===== config.mk =====
export PLATFORM = ihp-sg13g2
export DESIGN_NAME = demux_stream
export DESIGN_NICKNAME = d
export VERILOG_FILES = /design/src/rtl/demux_pkg.sv /design/src/rtl/demux_chan_buf.sv /design/src/rtl/demux_stream.sv
export SDC_FILE = /design/constraint.sdc
export NUM_CORES = 1
export LEC_CHECK = 0
export BUFFER_PORTS_ARGS = -buffer_cell sg13g2_buf_4
export CORE_MARGIN = 20
export CORE_UTILIZATION = 55
export CTS_BUF_LIST = sg13g2_buf_2 sg13g2_buf_4 sg13g2_buf_8
export CTS_CLUSTER_SIZE = 4
export DETAILED_ROUTE_END_ITERATION = 16
export PLACE_DENSITY = 0.95
export SLEW_MARGIN = 20
export SYNTH_ARGS = -nofsm -noshare
export SYNTH_HDL_FRONTEND = slang
export SYNTH_SLANG_ARGS = --single-unit

===== constraint.sdc =====
create_clock -name clk -period 2.85 [get_ports clk]
set_input_delay 0.1425 -clock clk [delete_from_list [all_inputs] [get_ports clk]]
set_output_delay 0.1425 -clock clk [all_outputs]
set_load 0.01 [all_outputs]

===== src/rtl/demux_pkg.sv =====
// demux_pkg: constants shared by demux_stream and its channel buffers.
// The transfer counters exist only when DEMUX_STREAM_CNT_EN is defined.
package demux_pkg;

    localparam int unsigned      CNT_W   = 16;
    localparam logic [CNT_W-1:0] CNT_MAX = 16'hFFFF;

    // Saturating increment: holds at CNT_MAX instead of wrapping.
    function automatic logic [CNT_W-1:0] cnt_sat_inc(input logic [CNT_W-1:0] c);
        return (c == CNT_MAX) ? c : c + CNT_W'(1);
    endfunction

endpackage


===== src/rtl/demux_chan_buf.sv =====
// demux_chan_buf: one-entry output buffer for a single demux channel.
// Optional transfer counter when DEMUX_STREAM_CNT_EN is defined.
module demux_chan_buf
    import demux_pkg::*;
#(
    parameter int unsigned WIDTH = 8
) (
    input  logic             clk,
    input  logic             rst_n,
    input  logic             load,
    input  logic [WIDTH-1:0] wdata,
    output logic             valid,
    input  logic             ready,
    output logic [WIDTH-1:0] rdata
`ifdef DEMUX_STREAM_CNT_EN
    ,
    output logic [CNT_W-1:0] cnt
`endif
);

    logic             valid_q;
    logic [WIDTH-1:0] data_q;

    // A load wins over a drain, so drain+load keeps the entry full with the new word.
    always_ff @(posedge clk or negedge rst_n) begin
        if (!rst_n) begin
            valid_q <= 1'b0;
            data_q  <= '0;
        end else if (load) begin
            valid_q <= 1'b1;
            data_q  <= wdata;
        end else if (ready) begin
            valid_q <= 1'b0;
        end
    end

    assign valid = valid_q;
    assign rdata = data_q;

`ifdef DEMUX_STREAM_CNT_EN
    logic [CNT_W-1:0] cnt_q;

    // Count completed output transfers, saturating.
    always_ff @(posedge clk or negedge rst_n) begin
        if (!rst_n) begin
            cnt_q <= '0;
        end else if (valid_q && ready) begin
            cnt_q <= cnt_sat_inc(cnt_q);
        end
    end

    assign cnt = cnt_q;
`endif

endmodule


===== src/rtl/demux_stream.sv =====
// demux_stream: routes a valid/ready input stream to one of NCH buffered
// output channels chosen by sel. Out-of-range selects are dropped and flag
// the sticky err bit. Define DEMUX_STREAM_CNT_EN to add per-channel
// transfer counters on port cnt.
module demux_stream
    import demux_pkg::*;
#(
    parameter int unsigned WIDTH = 8,
    parameter int unsigned NCH   = 4,
    parameter int unsigned SELW  = $clog2(NCH)
) (
    input  logic                 clk,
    input  logic                 rst_n,
    input  logic                 in_valid,
    output logic                 in_ready,
    input  logic [WIDTH-1:0]     in,
    input  logic [SELW-1:0]      sel,
    output logic [NCH-1:0]       y_valid,
    input  logic [NCH-1:0]       y_ready,
    output logic [NCH*WIDTH-1:0] y,
`ifdef DEMUX_STREAM_CNT_EN
    output logic [NCH*CNT_W-1:0] cnt,
`endif
    output logic                 err
);

    logic [NCH-1:0] ch_open;
    logic [NCH-1:0] load;
    logic           sel_oob;
    logic           err_q;

    assign sel_oob = (32'(sel) >= NCH);

    // Steer the accept to the selected channel; out-of-range selects always accept.
    always_comb begin
        in_ready = 1'b1;
        load     = '0;
        for (int k = 0; k < NCH; k++) begin
            if (sel == SELW'(k)) begin
                in_ready = ch_open[k];
                load[k]  = in_valid && ch_open[k];
            end
        end
    end

    // Sticky error on any offered word with an out-of-range select.
    always_ff @(posedge clk or negedge rst_n) begin
        if (!rst_n) begin
            err_q <= 1'b0;
        end else if (in_valid && sel_oob) begin
            err_q <= 1'b1;
        end
    end

    assign err = err_q;

    for (genvar k = 0; k < NCH; k++) begin : g_chan
        // A channel can take a word when empty or being drained this cycle.
        assign ch_open[k] = !y_valid[k] || y_ready[k];

        demux_chan_buf #(
            .WIDTH(WIDTH)
        ) u_buf (
            .clk   (clk),
            .rst_n (rst_n),
            .load  (load[k]),
            .wdata (in),
            .valid (y_valid[k]),
            .ready (y_ready[k]),
            .rdata (y[k*WIDTH +: WIDTH])
`ifdef DEMUX_STREAM_CNT_EN
            ,
            .cnt   (cnt[k*CNT_W +: CNT_W])
`endif
        );
    end

endmodule


==> flow_metrics.env, run 1 <==
export IMPL_slowest_stage="nor4_2"
export IMPL_synth_cells=94
export IMPL_drc=0
export IMPL_clkTransAtPathRegs_ns=0.06
export IMPL_hold_violations=0
export IMPL_timing_final_crit_share_pct=37.74
export IMPL_crit_path_start_kind="flop"
export IMPL_first_global_vias=1033
export IMPL_viasPerCell=5.849
export IMPL_firstDrtPassIters=4
export IMPL_synth_area_leaders="dfrbpq_1 67%, mux2_1 22%, nor4_2 1.7%"
export IMPL_maxSlewViolCount=0
export IMPL_mostFrequentLayoutCells="53 x buf_4, 36 x dfrbpq_1, 32 x mux2_1"
export IMPL_cts_tree="done"
export IMPL_postCtsSetupBuffers=0
export IMPL_root_buffer="buf_2"
export IMPL_rsz0062_at_grt="no"
export IMPL_cp_end_kind="flop"
export IMPL_fp_coreArea_sq_mm=0.004411
export IMPL_layout_commonest_cell="buf_4"
export IMPL_hold_start="in[6]"
export IMPL_drv_fanout=0
export IMPL_setup_violations=0
export IMPL_die_x_microns=109.2
export IMPL_area_delta_synth_final_pct=32.71
export IMPL_synth_area_per_cell_sq_um=28.03
export IMPL_finalNetCount=174
export IMPL_die_area_sq_mm=0.01193
export IMPL_holdPathStages=2
export IMPL_leakage_nw=87.24
export IMPL_io_pins=55
export IMPL_yosys_register_bits=36
export IMPL_drt_total_wl_microns=5172
export IMPL_synthesis_nets=111
export IMPL_portBuffers=53
export IMPL_clock_sinks=36
export IMPL_yosys_area_top_type="dfrbpq_1"
export IMPL_worstSetupPathType="reg2reg"
export IMPL_crit_chain="nor2b_1 -> nor4_2 -> buf_1 -> mux2_1"
export IMPL_cts_buffers=9
export IMPL_track_usage_pct=6.288
export IMPL_synth_cell_types=17
export IMPL_tns_ns=0
export IMPL_drive_above_1_share_pct=42.14
export IMPL_die_h_microns=109.2
export IMPL_placed_cells=146
export IMPL_dp_hpwl_microns=4125
export IMPL_htreeDepth=3
export IMPL_start_util_pct=59.73
export IMPL_grt_pass1_wl_microns=7754
export IMPL_cts_buffer_depth=2
export IMPL_clock_skew_ns=0.005853
export IMPL_grt_start_max_net_pins=9
export IMPL_drtIter0Drc=45
export IMPL_post_cts_resized=0
export IMPL_hold_buffers=0
export IMPL_max_freq_ghz=0.9297
export IMPL_slew_headroom_pct=88.57
export IMPL_yosysTopAreaCellShare_pct=66.94
export IMPL_vias=930
export IMPL_antenna_found_initial=0
export IMPL_nWellTaps=0
export IMPL_n_antenna_cell=0
export IMPL_layout_cells_non_filler=159
export IMPL_reg2regPathDepth=4
export IMPL_power_mw=1.245
export IMPL_synth_seq_area_share_pct=66.94
export IMPL_cp_startpoint="g_chan[0].u_buf.valid$_DFFE_PN0P_"
export IMPL_peakVddDrop_uv=1870
export IMPL_cap_violations=0
export IMPL_wire_per_inst_microns=32.53
export IMPL_crit_path_max_incr_delay_ns=0.24
export IMPL_pwr_density_cell_mw_per_mm2=356.0
export IMPL_fin_crit_ns=1.076
export IMPL_routabilityCongestion=0.5821
export IMPL_hold_class="in2reg"
export IMPL_grt_ovfl_total=0
export IMPL_cp_max_fo=5
export IMPL_critPathRequiredTime_ns=2.96
export IMPL_cp_data_arrival_time_ns=1.19
export IMPL_run_status="complete, no violations"
export IMPL_r2r_start="g_chan[0].u_buf.valid$_DFFE_PN0P_"
export IMPL_placementRows=17
export IMPL_clk_latency_ns=0.23
export IMPL_drtAntennaViolNets=0
export IMPL_worstMarginPinSlew_ns=0.2867
export IMPL_yosys_warnings=1
export IMPL_synth_area_sq_mm=0.002635
==> registers in the layout, indices dropped and copies added, names as in the netlist <==
name and flops:
g_chan.u_buf.rdata 32, g_chan.u_buf.valid 4
==> final timing paths <==
| check | to | slack (ns) |
|---|---|---|
| max | g_chan[0].u_buf.rdata[0]$_DFFE_PN0P_ | 1.77 |
| min | g_chan[2].u_buf.rdata[6]$_DFFE_PN0P_ | 0.11 |
| max reg2reg | g_chan[0].u_buf.rdata[0]$_DFFE_PN0P_ | 1.77 |
| min reg2reg | g_chan[1].u_buf.rdata[2]$_DFFE_PN0P_ | 0.33 |
| max in group asynchronous | g_chan[2].u_buf.rdata[2]$_DFFE_PN0P_ | 2.16 |
| min in group asynchronous | g_chan[2].u_buf.rdata[7]$_DFFE_PN0P_ | 0.12 |
==> cell type report <==
class                      count  area, sq um
tie                            1        7.258
fill                         168        914.5
clock buffer                   9        81.65
sequential                    36         1764
clock inverter                 4        21.77
timing repair buffer          59        812.9
inverter                       2        16.33
multi-input combinational     48        792.9
==> power breakdown <==
group,switching [mW],total [mW],internal (mW)
registers,0.0359,0.832,0.796
clock network,0.110,0.177,0.0664
logic,0.0823,0.235,0.153
total,0.229,1.24,1.02
==> per-stage QoR <==
step / util, % / setup slack [ns] / instance area [sq um] / hold slack [ns]
2_1_floorplan: - / 1.924 / 2635 / 0.2237
3_3_place_gp: 76.92 / 1.814 / 3393 / 0.3109
3_5_place_dp: 76.92 / 1.758 / 3393 / 0.3123
4_1_cts: 79.27 / 1.760 / 3496 / 0.09778
5_1_grt: 79.27 / 1.703 / 3496 / 0.07556
6_report: 79.27 / 1.774 / 3496 / 0.1064
==> Yosys cell counts, drive strengths merged <==
cell type and count:
and4 2, buf 7, dfrbpq 36, inv 2
mux2 32, mux4 1, nand2 1, nand2b 4
nor2b 2, nor4 2, o21ai 2, or2 2
tielo 1
==> worst max-delay path: cells and delay by family (launching register included) <==
family,cells,cell delay [ns]
AND/OR/NAND/NOR,2,0.34
buffers and inverters,1,0.22
flip-flops,1,0.20
multiplexers,1,0.19
==> metal layers <==
| layer | wire length [microns] | track usage, % | share of wire [%] | vias to the layer above |
|---|---|---|---|---|
| Metal3 | 2462 | 10.50 | 48 | 9 |
| Metal1 | - | - | - | 484 |
| Metal2 | 2647 | 15.20 | 51 | 437 |
| Metal5 | 0 | 0 | 0 | - |
| Metal4 | 62 | 0 | 1.2 | 0 |
==> kinds of logic (layout without fill, tap and decap cells) <==
group	count (synthesis)	after routing	share of synthesized area, %
mux	33	33	23.48
simple gates	13	13	5.923
buf+inv	9	74	2.686
other cells	1	1	0.2755
flops	36	36	66.94
compound gates	2	2	0.6887
(Power assumes the default switching activity.)
==> run 2, diff against run 1 <==
- ABC_AREA: default -> 1
- CORE_UTILIZATION: 55 -> 47
- PLACE_DENSITY: 0.95 -> 0.89
- clock period: 2.85 -> 0.9 ns (I/O delays scaled with it)
==> flow_metrics.env, run 2 <==
export IMPL_synth_cells=179
export IMPL_design_area_sq_mm=0.003912
export IMPL_vias=1391
export IMPL_use_metal3_pct=10.44
export IMPL_n_antenna_cell=0
export IMPL_yosys_area_top_type="dfrbpq_1"
export IMPL_grt_start_max_net_pins=9
export IMPL_hold_class="in2reg"
export IMPL_cts_tree="done"
export IMPL_power_mw=3.986
export IMPL_maxSlewViolCount=0
export IMPL_max_freq_ghz=1.220
export IMPL_synth_most_common_cell="nand2_1"
export IMPL_peakVddDrop_uv=7431
export IMPL_root_buffer="buf_4"
export IMPL_layout_commonest_cell="nand2_1"
export IMPL_worstSetupPathType="reg2out"
export IMPL_grt_use_metal2_pct=16.09
export IMPL_clock_skew_ns=0.004122
export IMPL_holdWs_ns=0.01355
export IMPL_synth_area_leaders="dfrbpq_1 60%, nand2_1 19%, nand3_1 8.0%"
export IMPL_die_x_microns=119.3
export IMPL_antenna_found_initial=0
export IMPL_dpl_cell_area_sq_mm=0.003741
export IMPL_wire_per_inst_microns=24.69
export IMPL_cp_end_kind="primary output"
export IMPL_drtAntennaViolNets=0
export IMPL_fp_coreArea_sq_mm=0.005951
export IMPL_track_usage_pct=6.454
export IMPL_grt_pass1_wl_microns=9684
export IMPL_hold_buffers=0
export IMPL_finalNetCount=268
export IMPL_mostFrequentLayoutCells="76 x nand2_1, 62 x buf_4, 33 x dfrbpq_1"
export IMPL_clock_sinks=36
export IMPL_area_delta_synth_final_pct=32.27
export IMPL_crit_path_start_kind="flop"
export IMPL_die_area_sq_mm=0.01424
export IMPL_setup_violations=0
export IMPL_synth_cell_types=16
export IMPL_yosys_most_used_dff="dfrbpq_1"
export IMPL_worstMarginPinSlew_ns=0.2405
export IMPL_synth_common_cells="77 x nand2_1, 36 x dfrbpq_1, 26 x nand3_1, 9 x inv_1"
export IMPL_drv_fanout=0
export IMPL_io_pins=55
export IMPL_cts_buffer_depth=2
export IMPL_cts_buffers=9
export IMPL_use_metal4_pct=0
export IMPL_synth_area_sq_mm=0.002957
export IMPL_synth_area_per_cell_sq_um=16.52
export IMPL_clk_latency_ns=0.22
export IMPL_viasPerCell=5.498
export IMPL_placementRows=20
export IMPL_holdPathStages=3
export IMPL_largest_reg_flops=32
export IMPL_htreeDepth=3
export IMPL_clkTransAtPathRegs_ns=0.04
export IMPL_cp_max_fo=3
export IMPL_yosysTopAreaCellShare_pct=59.63
export IMPL_synthesis_nets=196
export IMPL_portBuffers=53
export IMPL_first_global_vias=1449
export IMPL_firstDrtPassIters=4
export IMPL_run_status="complete, no violations"
export IMPL_tns_ns=0
export IMPL_synth_seq_area_share_pct=59.63
export IMPL_leakage_nw=154.4
export IMPL_timing_final_crit_share_pct=91.10
export IMPL_grt_ovfl_total=0
export IMPL_yosys_register_bits=36
export IMPL_start_util_pct=49.70
export IMPL_reg2regPathDepth=5
export IMPL_busiest_layer="Metal2"
export IMPL_cap_violations=0
export IMPL_dp_hpwl_microns=4935
export IMPL_cp_data_arrival_time_ns=0.77
export IMPL_drc=0
export IMPL_drive_above_1_share_pct=30.83
export IMPL_nWellTaps=0
export IMPL_critPathRequiredTime_ns=0.85
export IMPL_slew_headroom_pct=90.41
export IMPL_final_util_pct=65.73
export IMPL_routabilityCongestion=0.5211
export IMPL_hold_violations=0
export IMPL_die_h_microns=119.3
export IMPL_rsz0062_at_grt="no"
export IMPL_drt_total_wl_microns=6247
export IMPL_drtIter0Drc=60
export IMPL_yosys_warnings=1
export IMPL_pwr_density_cell_mw_per_mm2=1019
export IMPL_fin_crit_ns=0.8199
run 2: through the flow:
stage	std cells	worst slack, ns
finish	253	0.08006
global route	253	0.009322
CTS	254	0.01322
detailed placement	240	0.1117
global placement	240	0.1572
floorplan	179	0.2471
run 2: repair_timing:
item / in CTS / in global routing
pin swaps: 1 / 1
setup endpoints to repair: 1 / 2
setup buffers: 1 / 0
gates resized for setup: 1 / 5
run 2: cell families after synthesis:
| group | after synthesis | synth area share (%) |
|---|---|---|
| AO/OA/AOI/OAI | 3 | 1.288 |
| AND/OR/NAND/NOR | 119 | 32.58 |
| other | 1 | 0.2454 |
| flip-flops | 36 | 59.63 |
| buffers and inverters | 20 | 6.258 |
run 2: where the power goes:
| group | switching, mW | total (mW) | internal, mW |
|---|---|---|---|
| registers | 0.0962 | 2.58 | 2.48 |
| clock network | 0.364 | 0.743 | 0.379 |
| logic | 0.299 | 0.666 | 0.366 |
run 2: final timing paths:
| path | startpoint | to | slack [ns] |
|---|---|---|---|
| min in group asynchronous | rst_n | g_chan[3].u_buf.rdata[0]$_DFFE_PN0P_ | 0.03 |
| max in group asynchronous | rst_n | g_chan[0].u_buf.rdata[0]$_DFFE_PN0P_ | 0.56 |
| hold reg to reg | g_chan[2].u_buf.rdata[7]$_DFFE_PN0P_ | g_chan[2].u_buf.rdata[7]$_DFFE_PN0P_ | 0.29 |
| hold / removal | in[6] | g_chan[0].u_buf.rdata[6]$_DFFE_PN0P_ | 0.01 |
| setup / recovery | g_chan[3].u_buf.valid$_DFFE_PN0P_ | in_ready | 0.08 |
| setup reg to reg | g_chan[0].u_buf.valid$_DFFE_PN0P_ | g_chan[0].u_buf.rdata[3]$_DFFE_PN0P_ | 0.09 |
run 2: per-layer routing:
metal | part of all wire, % | wire length [microns]
Metal3 | 45 | 2834
Metal4 | 1.1 | 67
Metal2 | 54 | 3346
Metal5 | 0 | 0
run 2: layout make-up:
cell class | instances | area (sq um)
Clock buffer | 9 | 130.6
Clock inverter | 4 | 21.77
Fill cell | 303 | 2039
Inverter | 10 | 67.13
Multi-Input combinational cell | 122 | 1014
Sequential cell | 36 | 1769
Tie cell | 1 | 7.258
Timing Repair Buffer | 71 | 901.8
run 2: critical path: stages (launching register included):
cell and delay (ns):
dfrbpq_2 0.20, inv_1 0.04, nor2_2 0.06, nor2_2 0.05
a21oi_2 0.05, nand2_1 0.06, buf_4 0.09
==> run 3, diff against run 2 <==
- CORE_UTILIZATION: 47 -> 54
- PLACE_DENSITY: 0.89 -> 0.94
- SYNTH_HIERARCHICAL: default -> 1
- clock period: 0.9 -> 0.8 ns (I/O delays scaled with it)
==> flow_metrics.env, run 3 <==
export IMPL_run_status="complete, but fails checks"
export IMPL_violations="negative setup slack"
export IMPL_root_buffer="buf_4"
export IMPL_max_freq_ghz=1.151
export IMPL_portBuffers=53
export IMPL_rrSetupSlack_ns=-0.07
export IMPL_yosys_area_top_type="dfrbpq_1"
export IMPL_synth_common_cells="68 x nand2_2, 41 x nand2_1, 36 x dfrbpq_1, 6 x inv_1, 6 x nor2_1"
export IMPL_yosysTopAreaCellShare_pct=52.88
export IMPL_synth_most_common_cell="nand2_2"
export IMPL_cp_end_kind="flop"
export IMPL_timing_final_crit_share_pct=108.6
export IMPL_synth_area_sq_mm=0.003335
export IMPL_placed_cells=255
export IMPL_synth_cells=180
export IMPL_synthMuxAreaShare_pct=0
export IMPL_r2r_start="g_chan[1].u_buf/valid$_DFFE_PN0P_"
export IMPL_synth_cell_types=13
export IMPL_switchingPower_mw=0.9518
export IMPL_drc=0
export IMPL_pwr_share_seq_pct=62.4
export IMPL_yosys_warnings=7
export IMPL_synth_area_per_cell_sq_um=18.53
export IMPL_dpl_worst_slack_ns=-0.01524
export IMPL_firstDrtPassIters=4
export IMPL_synth_compound_area_share_pct=0
export IMPL_clkTransAtPathRegs_ns=0.04
export IMPL_die_h_microns=118.6
export IMPL_drv_fanout=0
export IMPL_finalNetCount=296
export IMPL_synth_comb_area_leader="simple AND/OR/NAND/NOR gates"
export IMPL_peakVddDrop_uv=7141
export IMPL_crit_path_max_incr_delay_ns=0.18
export IMPL_swShare_pct=20.22
export IMPL_hold_violations=0
export IMPL_combPwrFrac_pct=19.8
export IMPL_drive_above_1_share_pct=59.79
export IMPL_final_util_pct=77.67
export IMPL_slew_headroom_pct=91.31
export IMPL_antenna_found_initial=0
export IMPL_worstReg2RegEnd="g_chan[1].u_buf/rdata[3]$_DFFE_PN0P_"
export IMPL_layout_cells_non_filler=281
export IMPL_synthesis_nets=197
export IMPL_synth_area_leaders="dfrbpq_1 53%, nand2_2 22%, nand2_1 8.9%"
export IMPL_htreeDepth=3
export IMPL_worstMarginPinSlew_ns=0.2179
export IMPL_cp_data_arrival_time_ns=0.97
export IMPL_slowest_stage="dfrbpq_1"
export IMPL_holdPathStages=3
export IMPL_fin_crit_ns=0.8687
export IMPL_setup_violations=18
export IMPL_clock_sinks=36
export IMPL_clk_latency_ns=0.22
export IMPL_maxSlewViolCount=0
export IMPL_dpl_cell_area_sq_mm=0.004215
export IMPL_cp_max_fo=8
export IMPL_cts_buffer_depth=2
export IMPL_n_antenna_cell=0
export IMPL_start_util_pct=56.38
export IMPL_yosys_register_bits=36
export IMPL_clock_skew_ns=0.003705
export IMPL_grt_start_max_net_pins=9
export IMPL_crit_family="buffers and inverters"
export IMPL_dp_hpwl_microns=5174
export IMPL_area_delta_synth_final_pct=37.76
export IMPL_io_pins=55
export IMPL_hold_start="in[2]"
export IMPL_leakage_nw=124.4
export IMPL_cts_tree="done"
export IMPL_first_global_vias=1482
export IMPL_crit_path_start_kind="flop"
export IMPL_crit_chain="inv_2 -> nor2_2 -> buf_1 -> nor3_1 -> buf_4 -> buf_8 -> nand2_1 -> nand2_2"
export IMPL_mostFrequentLayoutCells="73 x nand2_2, 62 x buf_4, 36 x nand2_1"
export IMPL_nWellTaps=0
export IMPL_synthXorXnorAreaFrac_pct=0
export IMPL_grt_pass1_wl_microns=9763
export IMPL_die_x_microns=118.6
export IMPL_design_area_sq_mm=0.004594
export IMPL_cts_buffers=9
export IMPL_synthSimpleGateAreaFrac_pct=34.82
export IMPL_yosys_most_used_dff="dfrbpq_1"
export IMPL_pwr_density_cell_mw_per_mm2=1025
export IMPL_largest_reg_flops=32
export IMPL_tns_ns=-0.7687
export IMPL_hold_class="in2reg"
export IMPL_placementRows=20
export IMPL_setup_ws_ns=-0.06867
export IMPL_drtAntennaViolNets=0
export IMPL_wire_per_inst_microns=23.21
export IMPL_min_to="g_chan[1].u_buf/rdata[2]$_DFFE_PN0P_"
export IMPL_layout_commonest_cell="nand2_2"
export IMPL_drt_total_wl_microns=6522
export IMPL_grt_ovfl_total=0
export IMPL_vias=1390
export IMPL_fp_coreArea_sq_mm=0.005915
export IMPL_synth_seq_area_share_pct=52.88
export IMPL_power_share_clock_pct=17.8
export IMPL_cp_num_buf_inv=4
export IMPL_reg2regPathDepth=8
export IMPL_n_fill_cell=266
export IMPL_worstSetupPathType="reg2reg"
export IMPL_routabilityCongestion=0.5228
export IMPL_viasPerCell=4.947
export IMPL_track_usage_pct=6.471
export IMPL_cap_violations=0
export IMPL_rsz0062_at_grt="yes"
export IMPL_drtIter0Drc=68
export IMPL_die_area_sq_mm=0.01406
export IMPL_critPathRequiredTime_ns=0.90
export IMPL_power_internal_mw=3.756
[run 3: cell count changes in the layout (fill, tap and decap cells not counted), sizes merged]
cell / previous run / this run
nand2: 79 / 109
nand3: 26 / 0
buf: 80 / 95
nand4: 8 / 0
dlygate4sd3: 0 / 7
inv: 14 / 19
nor2: 5 / 10
nor3: 0 / 4
a21oi: 3 / 0
and2: 1 / 0
[run 3: timing repair]
action                                  4_1_cts  5_1_grt
pin swaps                                     4        3
cloned                                        0        0
setup buffers                                 2        4
endpoints found under the hold margin         1       11
resized for setup                             2       17
hold buffers                                  1        6
endpoints found under the setup margin       18       25
[run 3: through the flow]
stage | power (mW) | hold WS (ns)
after floorplan | 3.312 | 0.1370
after global placement | 3.820 | 0.2324
after detailed placement | 3.857 | 0.2344
after CTS | 4.689 | 0.001167
after global routing | 4.893 | 0.0004167
final | 4.708 | 0.01131
[run 3: routing by layer]
metal   share of wire, %  wire [microns]  vias up  track usage [%]
Metal2                58            3755      599            16.75
Metal3                41            2684       22            10.02
Metal4               1.3              82        0                0
Metal5                 0               0        -                0
Metal1                 -               -      769                -
[run 3: power groups by stage]
stage          combinational [mW]  sequential [mW]  clock (mW)
4_1_cts                     0.908             2.93       0.847
2_1_floorplan               0.322             2.99           0
6_report                    0.934             2.94       0.837
3_3_place_gp                0.869             2.95           0
3_5_place_dp                0.899             2.96           0
5_1_grt                      1.01             2.96       0.922
[run 3: worst register-to-register path, stage by stage (launching register included)]
cell and delay [ns]:
dfrbpq_1 0.18, inv_2 0.03, nor2_2 0.03, buf_1 0.06
nor3_1 0.10, buf_4 0.16, buf_8 0.10, nand2_1 0.06
nand2_2 0.04
[run 3: kinds of logic (layout without fill, tap and decap cells)]
group,count (synthesis),in the layout
AND/OR/NAND/NOR,123,123
flip-flops,36,36
other,1,1
buffers and inverters,20,121
[run 3: area by class of cell]
class	count	area, sq um	area share (%)
sequential	36	1769	38.51
timing repair buffer	93	1245	27.09
multi-input combinational	123	1205	26.22
inverter	15	215.9	4.700
clock buffer	9	130.6	2.844
clock inverter	4	21.77	0.4739
tie	1	7.258	0.1580
[run 3: worst max-delay path by stage]
stage | startpoint | endpoint | slack (ns) | cells after the start
2_1_floorplan | g_chan[1].u_buf/valid$_DFFE_PN0P_ | g_chan[1].u_buf/rdata[0]$_DFFE_PN0P_ | -0.01 | 7
3_3_place_gp | g_chan[1].u_buf/valid$_DFFE_PN0P_ | g_chan[1].u_buf/rdata[5]$_DFFE_PN0P_ | -0.01 | 7
3_5_place_dp | g_chan[3].u_buf/valid$_DFFE_PN0P_ | g_chan[3].u_buf/rdata[3]$_DFFE_PN0P_ | -0.02 | 8
4_1_cts | g_chan[1].u_buf/valid$_DFFE_PN0P_ | in_ready | -0.06 | 7
5_1_grt | g_chan[1].u_buf/valid$_DFFE_PN0P_ | in_ready | -0.12 | 7
6_report | g_chan[1].u_buf/valid$_DFFE_PN0P_ | g_chan[1].u_buf/rdata[3]$_DFFE_PN0P_ | -0.07 | 8
